[src/rtl/calc_pkg.sv]
// Shared calculator definitions: result width, display FSM states and
// active-low 7-segment codes ordered {a,b,c,d,e,f,g}.
package calc_pkg;

    // Result width shared with the ALU res bus
    localparam int unsigned RES_W_DEF = 16;

    // Conversion FSM states
    typedef enum logic [1:0] {
        IDLE  = 2'd0,
        SHIFT = 2'd1,
        DONE  = 2'd2
    } state_t;

    // Digit glyphs, segment on = 0
    localparam logic [6:0] SEG_0     = 7'b0000001;
    localparam logic [6:0] SEG_1     = 7'b1001111;
    localparam logic [6:0] SEG_2     = 7'b0010010;
    localparam logic [6:0] SEG_3     = 7'b0000110;
    localparam logic [6:0] SEG_4     = 7'b1001100;
    localparam logic [6:0] SEG_5     = 7'b0100100;
    localparam logic [6:0] SEG_6     = 7'b0100000;
    localparam logic [6:0] SEG_7     = 7'b0001111;
    localparam logic [6:0] SEG_8     = 7'b0000000;
    localparam logic [6:0] SEG_9     = 7'b0000100;

    // Special glyphs
    localparam logic [6:0] SEG_BLANK = 7'b1111111;
    localparam logic [6:0] SEG_DASH  = 7'b1111110;
    localparam logic [6:0] SEG_E     = 7'b0110000;

endpackage

[src/rtl/seg7_decode.sv]
// Combinational nibble-to-segment decoder with E / dash / blank overrides.
// Priority: ecode > dash > blank > digit. Nibbles above 9 show blank.
module seg7_decode
    import calc_pkg::*;
(
    input  logic [3:0] nib,
    input  logic       blank,
    input  logic       dash,
    input  logic       ecode,
    output logic [6:0] seg_c
);

    // Select glyph for the current digit
    always_comb begin
        seg_c = SEG_BLANK;
        if (ecode) begin
            seg_c = SEG_E;
        end else if (dash) begin
            seg_c = SEG_DASH;
        end else if (blank) begin
            seg_c = SEG_BLANK;
        end else begin
            case (nib)
                4'd0:    seg_c = SEG_0;
                4'd1:    seg_c = SEG_1;
                4'd2:    seg_c = SEG_2;
                4'd3:    seg_c = SEG_3;
                4'd4:    seg_c = SEG_4;
                4'd5:    seg_c = SEG_5;
                4'd6:    seg_c = SEG_6;
                4'd7:    seg_c = SEG_7;
                4'd8:    seg_c = SEG_8;
                4'd9:    seg_c = SEG_9;
                default: seg_c = SEG_BLANK;
            endcase
        end
    end

endmodule

[src/rtl/alu_result_display.sv]
// ALU result display: captures res/isValid on load, converts to BCD with a
// bit-serial double-dabble engine, and scans an active-low 7-segment display.
// Optional macro LEADING_ZERO_BLANK_EN blanks leading zero digits (digit 0
// is never blanked); the default build shows every digit.
module alu_result_display
    import calc_pkg::*;
#(
    parameter int unsigned RES_W    = RES_W_DEF,
    parameter int unsigned DIGITS   = 5,
    parameter int unsigned SCAN_DIV = 50000
) (
    input  logic                  clk,
    input  logic                  rst_n,
    input  logic [RES_W-1:0]      res,
    input  logic                  isValid,
    input  logic                  load,
    output logic                  busy,
    output logic                  done,
    output logic                  err,
    output logic [4*DIGITS-1:0]   bcd,
    output logic [6:0]            seg,
    output logic [DIGITS-1:0]     an
);

    localparam int unsigned BCD_W = 4 * DIGITS;
    localparam int unsigned CAT_W = BCD_W + RES_W;
    localparam int unsigned BIT_W = (RES_W > 1) ? $clog2(RES_W) : 1;
    localparam int unsigned CNT_W = (SCAN_DIV > 1) ? $clog2(SCAN_DIV) : 1;
    localparam int unsigned IDX_W = (DIGITS > 1) ? $clog2(DIGITS) : 1;

    state_t             state, state_nxt;
    logic [RES_W-1:0]   shreg, shreg_nxt;
    logic [BCD_W-1:0]   scratch, scratch_nxt;
    logic [BCD_W-1:0]   adj;
    logic [CAT_W-1:0]   shifted;
    logic [BIT_W-1:0]   bitcnt, bitcnt_nxt;
    logic               conv_ok, conv_ok_nxt;
    logic               busy_nxt, done_nxt, err_nxt;
    logic [BCD_W-1:0]   bcd_nxt;

    logic [CNT_W-1:0]   scan_cnt, scan_cnt_nxt;
    logic [IDX_W-1:0]   dig_idx, dig_idx_nxt;
    logic [DIGITS-1:0]  an_nxt;
    logic [3:0]         cur_nib;
    logic               blank_sel, dash_sel, e_sel;
    logic [6:0]         seg_c;

    // Conversion FSM next-state and datapath
    always_comb begin
        state_nxt   = state;
        shreg_nxt   = shreg;
        scratch_nxt = scratch;
        bitcnt_nxt  = bitcnt;
        conv_ok_nxt = conv_ok;
        busy_nxt    = busy;
        done_nxt    = 1'b0;
        err_nxt     = err;
        bcd_nxt     = bcd;
        adj         = scratch;

        for (int i = 0; i < int'(DIGITS); i++) begin
            if (scratch[4*i +: 4] >= 4'd5) begin
                adj[4*i +: 4] = scratch[4*i +: 4] + 4'd3;
            end
        end
        shifted = {adj, shreg} << 1;

        case (state)
            IDLE: begin
                if (load) begin
                    if (isValid) begin
                        shreg_nxt   = res;
                        scratch_nxt = '0;
                        bitcnt_nxt  = BIT_W'(RES_W - 1);
                        conv_ok_nxt = 1'b1;
                        busy_nxt    = 1'b1;
                        state_nxt   = SHIFT;
                    end else begin
                        conv_ok_nxt = 1'b0;
                        err_nxt     = 1'b1;
                        state_nxt   = DONE;
                    end
                end
            end
            SHIFT: begin
                scratch_nxt = shifted[CAT_W-1:RES_W];
                shreg_nxt   = shifted[RES_W-1:0];
                bitcnt_nxt  = bitcnt - BIT_W'(1);
                if (bitcnt == '0) begin
                    state_nxt = DONE;
                end
            end
            DONE: begin
                done_nxt  = 1'b1;
                busy_nxt  = 1'b0;
                if (conv_ok) begin
                    bcd_nxt = scratch;
                    err_nxt = 1'b0;
                end
                state_nxt = IDLE;
            end
            default: begin
                state_nxt = IDLE;
            end
        endcase
    end

    // Conversion state and result registers
    always_ff @(posedge clk or negedge rst_n) begin
        if (!rst_n) begin
            state   <= IDLE;
            shreg   <= '0;
            scratch <= '0;
            bitcnt  <= '0;
            conv_ok <= 1'b0;
            busy    <= 1'b0;
            done    <= 1'b0;
            err     <= 1'b0;
            bcd     <= '0;
        end else begin
            state   <= state_nxt;
            shreg   <= shreg_nxt;
            scratch <= scratch_nxt;
            bitcnt  <= bitcnt_nxt;
            conv_ok <= conv_ok_nxt;
            busy    <= busy_nxt;
            done    <= done_nxt;
            err     <= err_nxt;
            bcd     <= bcd_nxt;
        end
    end

    // Scan timing and per-digit glyph selection from the committed result
    always_comb begin
        scan_cnt_nxt = scan_cnt + CNT_W'(1);
        dig_idx_nxt  = dig_idx;
        if (scan_cnt == CNT_W'(SCAN_DIV - 1)) begin
            scan_cnt_nxt = '0;
            dig_idx_nxt  = (dig_idx == IDX_W'(DIGITS - 1)) ? '0 : dig_idx + IDX_W'(1);
        end

        cur_nib = bcd[3:0];
        for (int i = 0; i < int'(DIGITS); i++) begin
            if (dig_idx == IDX_W'(i)) begin
                cur_nib = bcd[4*i +: 4];
            end
        end

        e_sel     = err && (dig_idx == '0);
        dash_sel  = err && (dig_idx != '0);
        blank_sel = 1'b0;
`ifdef LEADING_ZERO_BLANK_EN
        begin
            logic lead;
            lead = 1'b1;
            for (int i = int'(DIGITS) - 1; i > 0; i--) begin
                lead = lead && (bcd[4*i +: 4] == 4'd0);
                if (dig_idx == IDX_W'(i)) begin
                    blank_sel = lead;
                end
            end
        end
`endif

        an_nxt = ~(DIGITS'(1) << dig_idx);
    end

    seg7_decode u_seg7_decode (
        .nib   (cur_nib),
        .blank (blank_sel),
        .dash  (dash_sel),
        .ecode (e_sel),
        .seg_c (seg_c)
    );

    // Scan counter, digit index and registered display pins
    always_ff @(posedge clk or negedge rst_n) begin
        if (!rst_n) begin
            scan_cnt <= '0;
            dig_idx  <= '0;
            an       <= ~DIGITS'(1);
            seg      <= SEG_0;
        end else begin
            scan_cnt <= scan_cnt_nxt;
            dig_idx  <= dig_idx_nxt;
            an       <= an_nxt;
            seg      <= seg_c;
        end
    end

endmodule

[config.mk]
export PLATFORM = ihp-sg13g2
export DESIGN_NAME = alu_result_display
export DESIGN_NICKNAME = d
export VERILOG_FILES = /design/src/rtl/calc_pkg.sv /design/src/rtl/seg7_decode.sv /design/src/rtl/alu_result_display.sv
export SDC_FILE = /design/constraint.sdc
export NUM_CORES = 1
export LEC_CHECK = 0
export BUFFER_PORTS_ARGS = -buffer_cell sg13g2_buf_4
export CELL_PAD_IN_SITES_DETAIL_PLACEMENT = 1
export CELL_PAD_IN_SITES_GLOBAL_PLACEMENT = 1
export CORE_MARGIN = 25
export CORE_UTILIZATION = 30
export CTS_BUF_LIST = sg13g2_buf_8 sg13g2_buf_16
export DETAILED_ROUTE_END_ITERATION = 6
export PLACE_DENSITY_LB_ADDON = 0.1
export SLEW_MARGIN = 20
export SYNTH_ARGS = -nofsm -noshare
export SYNTH_HDL_FRONTEND = slang
export SYNTH_HIERARCHICAL = 1
export SYNTH_SLANG_ARGS = --single-unit
[constraint.sdc]
create_clock -name clk -period 1.7 [get_ports clk]
set_clock_uncertainty 0.1 [all_clocks]
set_input_delay 0 -clock clk [delete_from_list [all_inputs] [get_ports clk]]
set_output_delay 0 -clock clk [all_outputs]
set_load 0.01 [all_outputs]
==> results.ini, run 1 <==
[status]
outcome=finished with violations
violations=fanout limit

[critical_path]
cp_cell_sequence=buf_2 -> mux2_1 -> a221oi_1 -> a21oi_1 -> buf_1 -> a21oi_1 -> nor2b_1 -> nor4_1 -> nor3_1 -> inv_1
critical_path_required_ns=1.79
cp_slowest_stage_delay_ns=0.25
arrival_ns=1.62
crit_cells=10
critPathKind=reg2reg
regToRegSetupSlack_ns=0.16
cp_num_buf_inv=3
crit_slowest_cell=dfrbpq_1
reg2reg_depth=10
endpoint_kind=flip-flop
r2r_end=seg[0]
start_kind=flip-flop
crit_fanout=8
crit_family=buffers and inverters
critPathMostFrequentCell=a21oi_1
r2r-start=dig_idx[0]

[placement]
dp_hpwl_um=12900
place.gp.congestion=0.493
io_buffers=54
pre_cts_slack_ns=0.113

[floorplanning]
num_io_pins=55
rows=44
die_x_um=220
nWellTaps=0
die_h_um=220
core_area_mm2=0.0282
start_util_pct=30.8
die-area_mm2=0.0485

[power_and_ir_drop]
p_leak_nw=1120
ir_drop_mv=12.7
p_per_area_mw_per_mm2=808

[detailed_routing]
vias=3605
top_layer_used=Metal4
first_pass_iters=4
drt_wl_total_um=16800
wirelength_metal2_um=9060
wl_metal4_um=208
drtIter0Drc=162
wl_metal3_um=7500
post_drt_wl_per_cell_um=28.6
postRouteAntennaNets=0
vias_per_cell=6.15
drc=0

[sta]
period_needed_ns=1.54
fanout_violations=1
period_share_pct=90.4
rsz0062_at_grt=no
tightest_slew_ns=0.441
finalSetupViolations=0
setup_slack_ns=0.163
max_slew_margin_pct=82.4
fin_setup_tns_ns=0
drv_slew=0
hold_violations=0
clock.fmax_mhz=651

[synth]
ys.flop_type=dfrbpq_1
synth_cell_type_count=30
synth_cells=469
ys_warn_count=4
yosysSeqAreaShare_pct=54.7
syn_area_mm2=0.00868
synth_seq_cells=97
syn_avg_cell_area_um2=18.5

[finish]
area_growth_pct=22.6
drive_gt1_share_pct=13.8
final_cell_mix=dfrbpq_1 (97), buf_4 (54), mux2_1 (51)
n_antenna_cell=0
layout.nets=593
final_common_cell=dfrbpq_1

[grt]
grt_pass1_vias=3886
track_usage_pct=4.84
antenna_found_initial=0
grt_overflow_total=0
grt_pass1_wl_um=26500
grt_max_degree=17

[clock_tree]
numCtsBuffers=17
ctsLongestPathBuffers=2
cts_tree=built
h-tree-depth=4
clk_pin_slew_worst_paths_ns=0.03
clock_sinks=97
clkLatencyLatePin_ns=0.30
cts_root_buf=buf_8

[worst_hold_path]
whs_endpoint=shreg[0]
hold_start=res[0]
worstHoldPathCells=4
min_path_type=in2reg

[job]
drv_cap=0

==> worst reg2reg max path, delay by kind of cell (launching register included) <==
kind | cells | stage delay [ns]
buffers and inverters | 3 | 0.36
AO/OA/AOI/OAI | 3 | 0.32
flip-flops | 1 | 0.25
AND/OR/NAND/NOR | 3 | 0.21
multiplexers | 1 | 0.18
==> cells in the mapped netlist, types with 11 or more instances <==
cell type  count  area (um^2)
nand2_1       24          174
nor2b_1       12          109
nor3_1        13          118
xnor2_1       17          247
inv_1         28          152
dfrbpq_1      97         4750
nor2_1        40          290
o21ai_1       38          345
mux2_1        51          925
a21oi_1       24          218
buf_1         20          145
buf_2         12          109
nand2b_1      11         99.8
or2_1         11         99.8
==> flip-flops by register name, indices dropped and copies added, names as in the netlist, 2 cells and up <==
| name | count |
|---|---|
| scan_cnt | 16 |
| scratch | 20 |
| bcd | 20 |
| bitcnt | 4 |
| dig_idx | 3 |
| an | 5 |
| state | 2 |
| seg | 7 |
| shreg | 16 |
==> routing by layer <==
layer / track usage (%) / vias to the layer above
Metal3: 7.82 / 40
Metal1: - / 1902
Metal4: 0 / 0
Metal5: 0 / -
Metal2: 12.0 / 1663
==> where the power goes <==
group / internal [mW] / total [mW] / switching, mW
combinational: 1.11 / 2.03 / 0.925
clock: 1.44 / 2.15 / 0.716
sequential: 4.00 / 4.42 / 0.420
==> cell type report <==
type,count,area [um^2]
fill,1927,17500
sequential,97,4750
multi-input combinational,305,3400
timing repair buffer,122,1500
clock buffer,17,749
inverter,28,152
clock inverter,15,81.6
tie,2,14.5
==> worst max-delay path by stage <==
stage	startpoint	end	slack, ns
final	dig_idx[0]	seg[0]	0.16
after global routing	dig_idx[0]	seg[0]	0.03
after CTS	dig_idx[0]	seg[0]	0.1
after detailed placement	dig_idx[0]	seg[0]	0.11
after global placement	dig_idx[0]	seg[0]	0.17
after floorplan	dig_idx[0]	seg[1]	0.28
==> what timing repair did <==
action | 4_1_cts | 5_1_grt
resized for setup | 0 | 2
hold buffers | 20 | 0
endpoints found under the setup margin | 0 | 2
endpoints found under the hold margin | 25 | 0
setup buffers | 0 | 1
==> per-stage QoR <==
step	instance area, um^2	hold slack, ns	util, %	power, mW	cells
final	10600	0.150	37.8	8.60	586
after global routing	10600	0.137	37.8	9.07	586
after CTS	10600	0.120	37.7	8.73	585
after detailed placement	9470	0.0778	33.6	6.49	533
after global placement	9470	0.0670	33.6	6.45	533
after floorplan	8690	-0.00299	-	5.75	470
==> kinds of logic (layout without fill, tap and decap cells) <==
logic type,count (synthesis),count (layout),synth area share (%)
other cells,1,2,0.0836
mux,51,51,10.7
flops,97,97,54.7
buf+inv,66,182,6.10
simple gates,142,142,14.2
compound gates,91,91,10.7
xor+xnor,21,21,3.51
Power figures use the tool's default switching activity.
==> run 2, diff against run 1 <==
--- a/config.mk
+++ b/config.mk
@@ -14,4 +14,5 @@
 export DETAILED_ROUTE_END_ITERATION = 6
 export PLACE_DENSITY_LB_ADDON = 0.1
+export SETUP_SLACK_MARGIN = 0.3
 export SLEW_MARGIN = 20
 export SYNTH_ARGS = -nofsm -noshare
==> constraint.sdc (replaced) <==
create_clock -name clk -period 1.7 [get_ports clk]
set_clock_uncertainty 0.1 [all_clocks]
set_input_delay 0.34 -clock clk [delete_from_list [all_inputs] [get_ports clk]]
set_output_delay 0.34 -clock clk [all_outputs]
set_load 0.01 [all_outputs]
==> run 2 against run 1 <==
Against the previous run:
- fmax increased by 6.5%
- the run still ends with fanout limit unresolved
- via count decreased by 2.8%
- register-to-register slack improved by 0.09 ns
==> results.ini, run 2 (synthesized netlist as in run 1, its figures left out) <==
[finish]
layout.nets=593  ; unchanged
area_growth_pct=21.6
layout.cells.non_filler=586  ; unchanged
n_antenna_cell=0  ; unchanged
drive_gt1_share_pct=17.7  ; +3.9 points
largestRegisters=bcd (20), scratch (20)
final_common_cell=dfrbpq_1
final_cell_mix=dfrbpq_1 (94), buf_4 (58), mux2_1 (51)

[worst_hold_path]
min_path_type=in2reg
worstHoldPathCells=3  ; -1

[floorplanning]
num_io_pins=55  ; unchanged
die-area_mm2=0.0485  ; unchanged
core_area_mm2=0.0282  ; unchanged
die_x_um=220  ; unchanged
nWellTaps=0  ; unchanged
die_h_um=220  ; unchanged
rows=44  ; unchanged
start_util_pct=30.8  ; unchanged

[critical_path]
arrival_ns=1.53  ; -0.09 ns
cp_num_buf_inv=4  ; +1
endpoint_kind=flip-flop
critPathMostFrequentCell=a221oi_1
start_kind=flip-flop
critical_path_required_ns=1.79  ; about the same
reg2reg_depth=12  ; +2
cp_slowest_stage_delay_ns=0.21  ; -0.04 ns
critPathKind=reg2reg
crit_family=compound AO/OA/AOI/OAI gates
cp_cell_sequence=buf_2 -> nor2_2 -> a221oi_1 -> a221oi_1 -> a21oi_2 -> buf_8 -> buf_1 -> a21oi_1 -> nor2b_1 -> nor4_1 -> nor3_1 -> inv_1
crit_slowest_cell=dfrbpq_2
crit_cells=12  ; +2
crit_fanout=6  ; -2

[sta]
period_needed_ns=1.44  ; -0.0942 ns
hold_violations=0  ; unchanged
fanout_violations=1  ; unchanged
max_slew_margin_pct=85.2  ; +2.8 points
period_share_pct=84.9  ; -5.5 points
rsz0062_at_grt=yes
clock.fmax_mhz=693  ; +6.5%
drv_slew=0  ; unchanged
tightest_slew_ns=0.370  ; -0.0710 ns
finalSetupViolations=0  ; unchanged
fin_setup_tns_ns=0  ; unchanged

[detailed_routing]
first_pass_iters=4  ; unchanged
drt_wl_total_um=16800  ; +0.49%
vias_per_cell=5.98  ; -2.8%
post_drt_wl_per_cell_um=28.7  ; +0.49%
vias=3504  ; -2.8%
drc=0  ; unchanged
drtIter0Drc=119  ; -27%
postRouteAntennaNets=0  ; unchanged

[power_and_ir_drop]
p_sw_mw=2.09  ; +1.6%
comb_power_share_pct=24.0  ; +0.4 points
p_int_mw=6.57  ; +0.42%
p_sw_share_pct=24.2  ; +0.21 points
p_seq_share_pct=51.2  ; about the same
p_clk_share_pct=24.9  ; about the same
p_per_area_mw_per_mm2=820  ; +1.5%
p_leak_nw=1130  ; +0.65%
ir_drop_mv=13.1  ; +3.3%

[clock_tree]
cts_hold_buf=0  ; -100%
clock_sinks=97  ; unchanged
clkLatencyLatePin_ns=0.30  ; about the same
numCtsBuffers=17  ; unchanged
h-tree-depth=4  ; unchanged
cts_root_buf=buf_8
cts_tree=built
ctsLongestPathBuffers=2  ; unchanged
clk_pin_slew_worst_paths_ns=0.03  ; about the same

[placement]
dp_cells=535  ; +0.38%
place.gp.congestion=0.493  ; about the same
io_buffers=54  ; unchanged
dp_hpwl_um=12800  ; -0.63%

[status]
violations=fanout limit
outcome=finished with violations

[grt]
antenna_found_initial=0  ; unchanged
track_usage_pct=4.76  ; -0.080 points
grt_pass1_wl_um=26000  ; -2.1%
grt_pass1_vias=3868  ; -0.46%
grt_overflow_total=0  ; unchanged
grt_max_degree=17  ; unchanged

[job]
drv_cap=0  ; unchanged

==> run 2: cell count changes in the layout (fill, tap and decap cells not counted), moves of 2 or more <==
| cell | change |
|---|---|
| dfrbpq_1 | -3 |
| buf_1 | +7 |
| a21o_2 | +2 |
| buf_2 | +8 |
| buf_4 | +4 |
| a21o_1 | -2 |
| dlygate4sd3_1 | -20 |
| dfrbpq_2 | +3 |
==> run 2: worst register-to-register path: cells and delay by family, from the launching register on <==
kind                   cells  stage delay [ns]
DFF                        1             0.21
and+or+nand+nor            4             0.30
AOI/OAI and AO/OA          4             0.44
buffers and inverters      4             0.29
==> run 2: metal layers <==
layer / GRT usage, % / wire [um]
Metal2: 11.8 / 9300
Metal5: 0 / 0
Metal4: 0 / 80
Metal3: 7.67 / 7470
==> run 2: power groups by stage <==
stage               sequential, mW  combinational [mW]  clock (mW)
global placement              4.47                1.94           0
floorplan                     4.26                1.49           0
finish                        4.43                2.08        2.15
global route                  4.52                2.30        2.29
CTS                           4.46                2.03        2.21
detailed placement            4.48                1.98           0
==> run 2: worst paths after layout <==
check                      startpoint        to  slack, ns
setup reg to reg           dig_idx[2]    seg[0]       0.26
min in group asynchronous       rst_n      done       0.17
hold reg to reg              shreg[1]  shreg[1]       0.18
setup / recovery           dig_idx[2]    seg[0]       0.26
max in group asynchronous       rst_n    seg[5]       0.91
hold / removal                 res[0]  shreg[0]        0.1
==> run 2: timing repair <==
item / in CTS / in global routing
setup endpoints to repair: 7 / 8
gates resized for setup: 13 / 6
setup buffers: 10 / 9
hold endpoints to repair: 0 / 0
gates cloned: 0 / 0
pin swaps: 5 / 2
==> run 2: layout make-up <==
| class | instances | area [um^2] |
|---|---|---|
| sequential | 97 | 4760 |
| multi-input combinational | 305 | 3430 |
| clock buffer | 17 | 749 |
| clock inverter | 15 | 81.6 |
| inverter | 28 | 152 |
| fill | 1921 | 17600 |
| tie | 2 | 14.5 |
| timing repair buffer | 122 | 1380 |
==> run 2: stage by stage <==
step                      power, mW  hold slack (ns)  utilization, %  setup WS, ns  cell area, um^2
final                          8.66           0.0991            37.5         0.257            10600
after global routing           9.11           0.0780            37.5         0.160            10600
after CTS                      8.70           0.0824            37.0         0.291            10400
after detailed placement       6.46            0.176            33.7         0.111             9490
after global placement         6.41            0.174            33.7         0.176             9490
after floorplan                5.75            0.160               -         0.302             8690
==> run 3, diff against run 2 <==
- clock period: 1.7 -> 1.2 ns (I/O delays scaled with it)
==> run 3 against run 2 <==
Against the previous run:
- the run ends with fanout limit, setup timing unresolved
- routed wire length increased by 5.7%
- sequential power increased by 43%
- sequential cell count unchanged
- setup slack got worse by 0.42 ns
- sequential share of layout area decreased by 6.1 points
- via count increased by 7.0%
- register-to-register slack got worse by 0.42 ns
- die area unchanged
- power increased by 58%
- critical endpoint is now seg[1]
- hold slack got worse by 0.045 ns
- count of clock-buffer cells in the layout unchanged
==> results.ini, run 3 (synthesized netlist as in run 1, its figures left out) <==
[detailed_routing]
post_drt_wl_per_cell_um=26.3  ; -8.7%
postRouteAntennaNets=0  ; unchanged
vias_per_cell=5.53  ; -7.5%
vias=3751  ; +7.0%
drc=0  ; unchanged
first_pass_iters=4  ; unchanged
drt_wl_total_um=17800  ; +5.7%
drtIter0Drc=151  ; +27%

[grt]
antenna_found_initial=0  ; unchanged
grt_max_degree=17  ; unchanged
grt_util_metal2_pct=12.5  ; +0.69 points
track_usage_pct=5.03  ; +0.27 points
grt_overflow_total=0  ; unchanged
gr-usage-metal3_pct=8.10  ; +0.43 points
grt_pass1_wl_um=27700  ; +6.5%
grt_use_metal4_pct=0  ; unchanged
grt_pass1_vias=4143  ; +7.1%
grt-busiest-layer=Metal2

[power_and_ir_drop]
totalPowerFinal_mw=13.7  ; +58%
p_leak_nw=1050  ; -6.8%
p_per_area_mw_per_mm2=1110  ; +35%
ir_drop_mv=16.7  ; +27%

[clock_tree]
cts_tree=built
numCtsBuffers=17  ; unchanged
clkLatencyLatePin_ns=0.30  ; about the same
clock_sinks=97  ; unchanged
cts_root_buf=buf_8
h-tree-depth=4  ; unchanged
clk_pin_slew_worst_paths_ns=0.03  ; about the same
ctsLongestPathBuffers=2  ; unchanged

[critical_path]
cp_slowest_stage_delay_ns=0.22  ; about the same
crit_slowest_cell=dfrbpq_2
critical_path_required_ns=1.28  ; -0.51 ns
start_kind=flip-flop
critPathMostFrequentCell=a221oi_1
crit_family=compound AO/OA/AOI/OAI gates
endpoint_kind=flip-flop
reg2reg_depth=9  ; -3
cp_num_buf_inv=1  ; -3
crit_cells=9  ; -3
cp_cell_sequence=buf_1 -> nand2b_1 -> a221oi_1 -> a221oi_1 -> a21oi_2 -> nor2b_2 -> nand2b_1 -> a221oi_1 -> nor2_1
critPathKind=reg2reg
arrival_ns=1.45  ; -0.08 ns
crit_fanout=8  ; +2

[sta]
hold_ws_ns=0.0540  ; -0.0451 ns
period_needed_ns=1.36  ; -0.0802 ns
tightest_slew_ns=0.219  ; -0.152 ns
rsz0062_at_grt=yes
fanout_violations=1  ; unchanged
max_slew_margin_pct=91.3  ; +6.1 points
hold_violations=0  ; unchanged
setup_slack_ns=-0.162  ; -0.420 ns
period_share_pct=114  ; +29 points
finalSetupViolations=7  ; +7
clock.fmax_mhz=734  ; +5.9%
drv_slew=0  ; unchanged
fin_setup_tns_ns=-0.968  ; -0.968 ns

[placement]
dp_hpwl_um=13300  ; +4.2%
pre_cts_slack_ns=-0.267  ; -0.379 ns
io_buffers=54  ; unchanged
place.gp.congestion=0.493  ; -0.10%
place_area_mm2=0.0100  ; +5.6%
dp_cells=584  ; +9.2%

[job]
drv_cap=0  ; unchanged

[finish]
layout.nets=685  ; +16%
n_antenna_cell=0  ; unchanged
largestRegisters=bcd (20), scratch (20)
postLayoutCoreUtil_pct=43.8  ; +6.3 points
postLayoutCellArea_mm2=0.0123  ; +17%
final_common_cell=buf_1
multi_input_area_mm2=0.00363  ; +5.8%
nFillCells=1840  ; -4.2%
final_cell_mix=buf_1 (91), buf_8 (66), dfrbpq_1 (64)
layout.cells.non_filler=678  ; +16%
area_growth_pct=42.1
ff_latch_area_mm2=0.00481  ; +1.1%
drive_gt1_share_pct=34.8  ; +17 points

[floorplanning]
rows=44  ; unchanged
die_h_um=220  ; unchanged
nWellTaps=0  ; unchanged
die-area_mm2=0.0485  ; unchanged
num_io_pins=55  ; unchanged
start_util_pct=30.8  ; unchanged
core_area_mm2=0.0282  ; unchanged
die_x_um=220  ; unchanged

[status]
violations=fanout limit, setup timing
outcome=finished with violations

[worst_hold_path]
min_path_type=in2reg
worstHoldPathCells=2  ; -1

## run 3: cell count changes in the layout (fill, tap and decap cells not counted), sizes merged
cell,change
dlygate4sd3,+1
buf,+91
## run 3: repair_timing
| item | CTS | global route |
|---|---|---|
| resized for setup | 135 | 50 |
| hold buffers | 1 | 0 |
| endpoints found under the hold margin | 1 | 0 |
| endpoints found under the setup margin | 122 | 124 |
| setup buffers | 42 | 19 |
| pin swaps | 21 | 27 |
## run 3: metal layers
metal	part of all wire, %	up-vias	wire (um)
Metal5	0	-	0
Metal3	42	18	7530
Metal4	0.19	0	34
Metal2	57	1655	10200
Metal1	-	2078	-
## run 3: final timing paths
kind	start	end	slack [ns]
setup / recovery	dig_idx[2]	seg[1]	-0.16
hold / removal	isValid	conv_ok	0.05
setup reg to reg	dig_idx[2]	seg[1]	-0.16
hold reg to reg	scan_cnt[7]	scan_cnt[7]	0.19
max in group asynchronous	rst_n	scratch[0]	0.55
min in group asynchronous	rst_n	dig_idx[1]	0.14
## run 3: area by class of cell
cell class                      count  share of cell area [%]
Clock buffer                       17                    6.07
Clock inverter                     15                   0.662
Inverter                           28                    1.34
Multi-Input combinational cell    305                    29.4
Sequential cell                    97                    39.0
Tie cell                            2                   0.118
Timing Repair Buffer              214                    23.4
## run 3: worst reg2reg max path, stage delays in order (launching register included)
cell and delay, ns:
dfrbpq_2 0.22, buf_1 0.09, nand2b_1 0.08, a221oi_1 0.14, a221oi_1 0.08, a21oi_2 0.16, nor2b_2 0.06, nand2b_1 0.10
a221oi_1 0.15, nor2_1 0.06
## run 3: report_power, final
group	switching [mW]	internal, mW
logic	1.65	2.69
clock network	1.00	2.03
registers	0.618	5.72
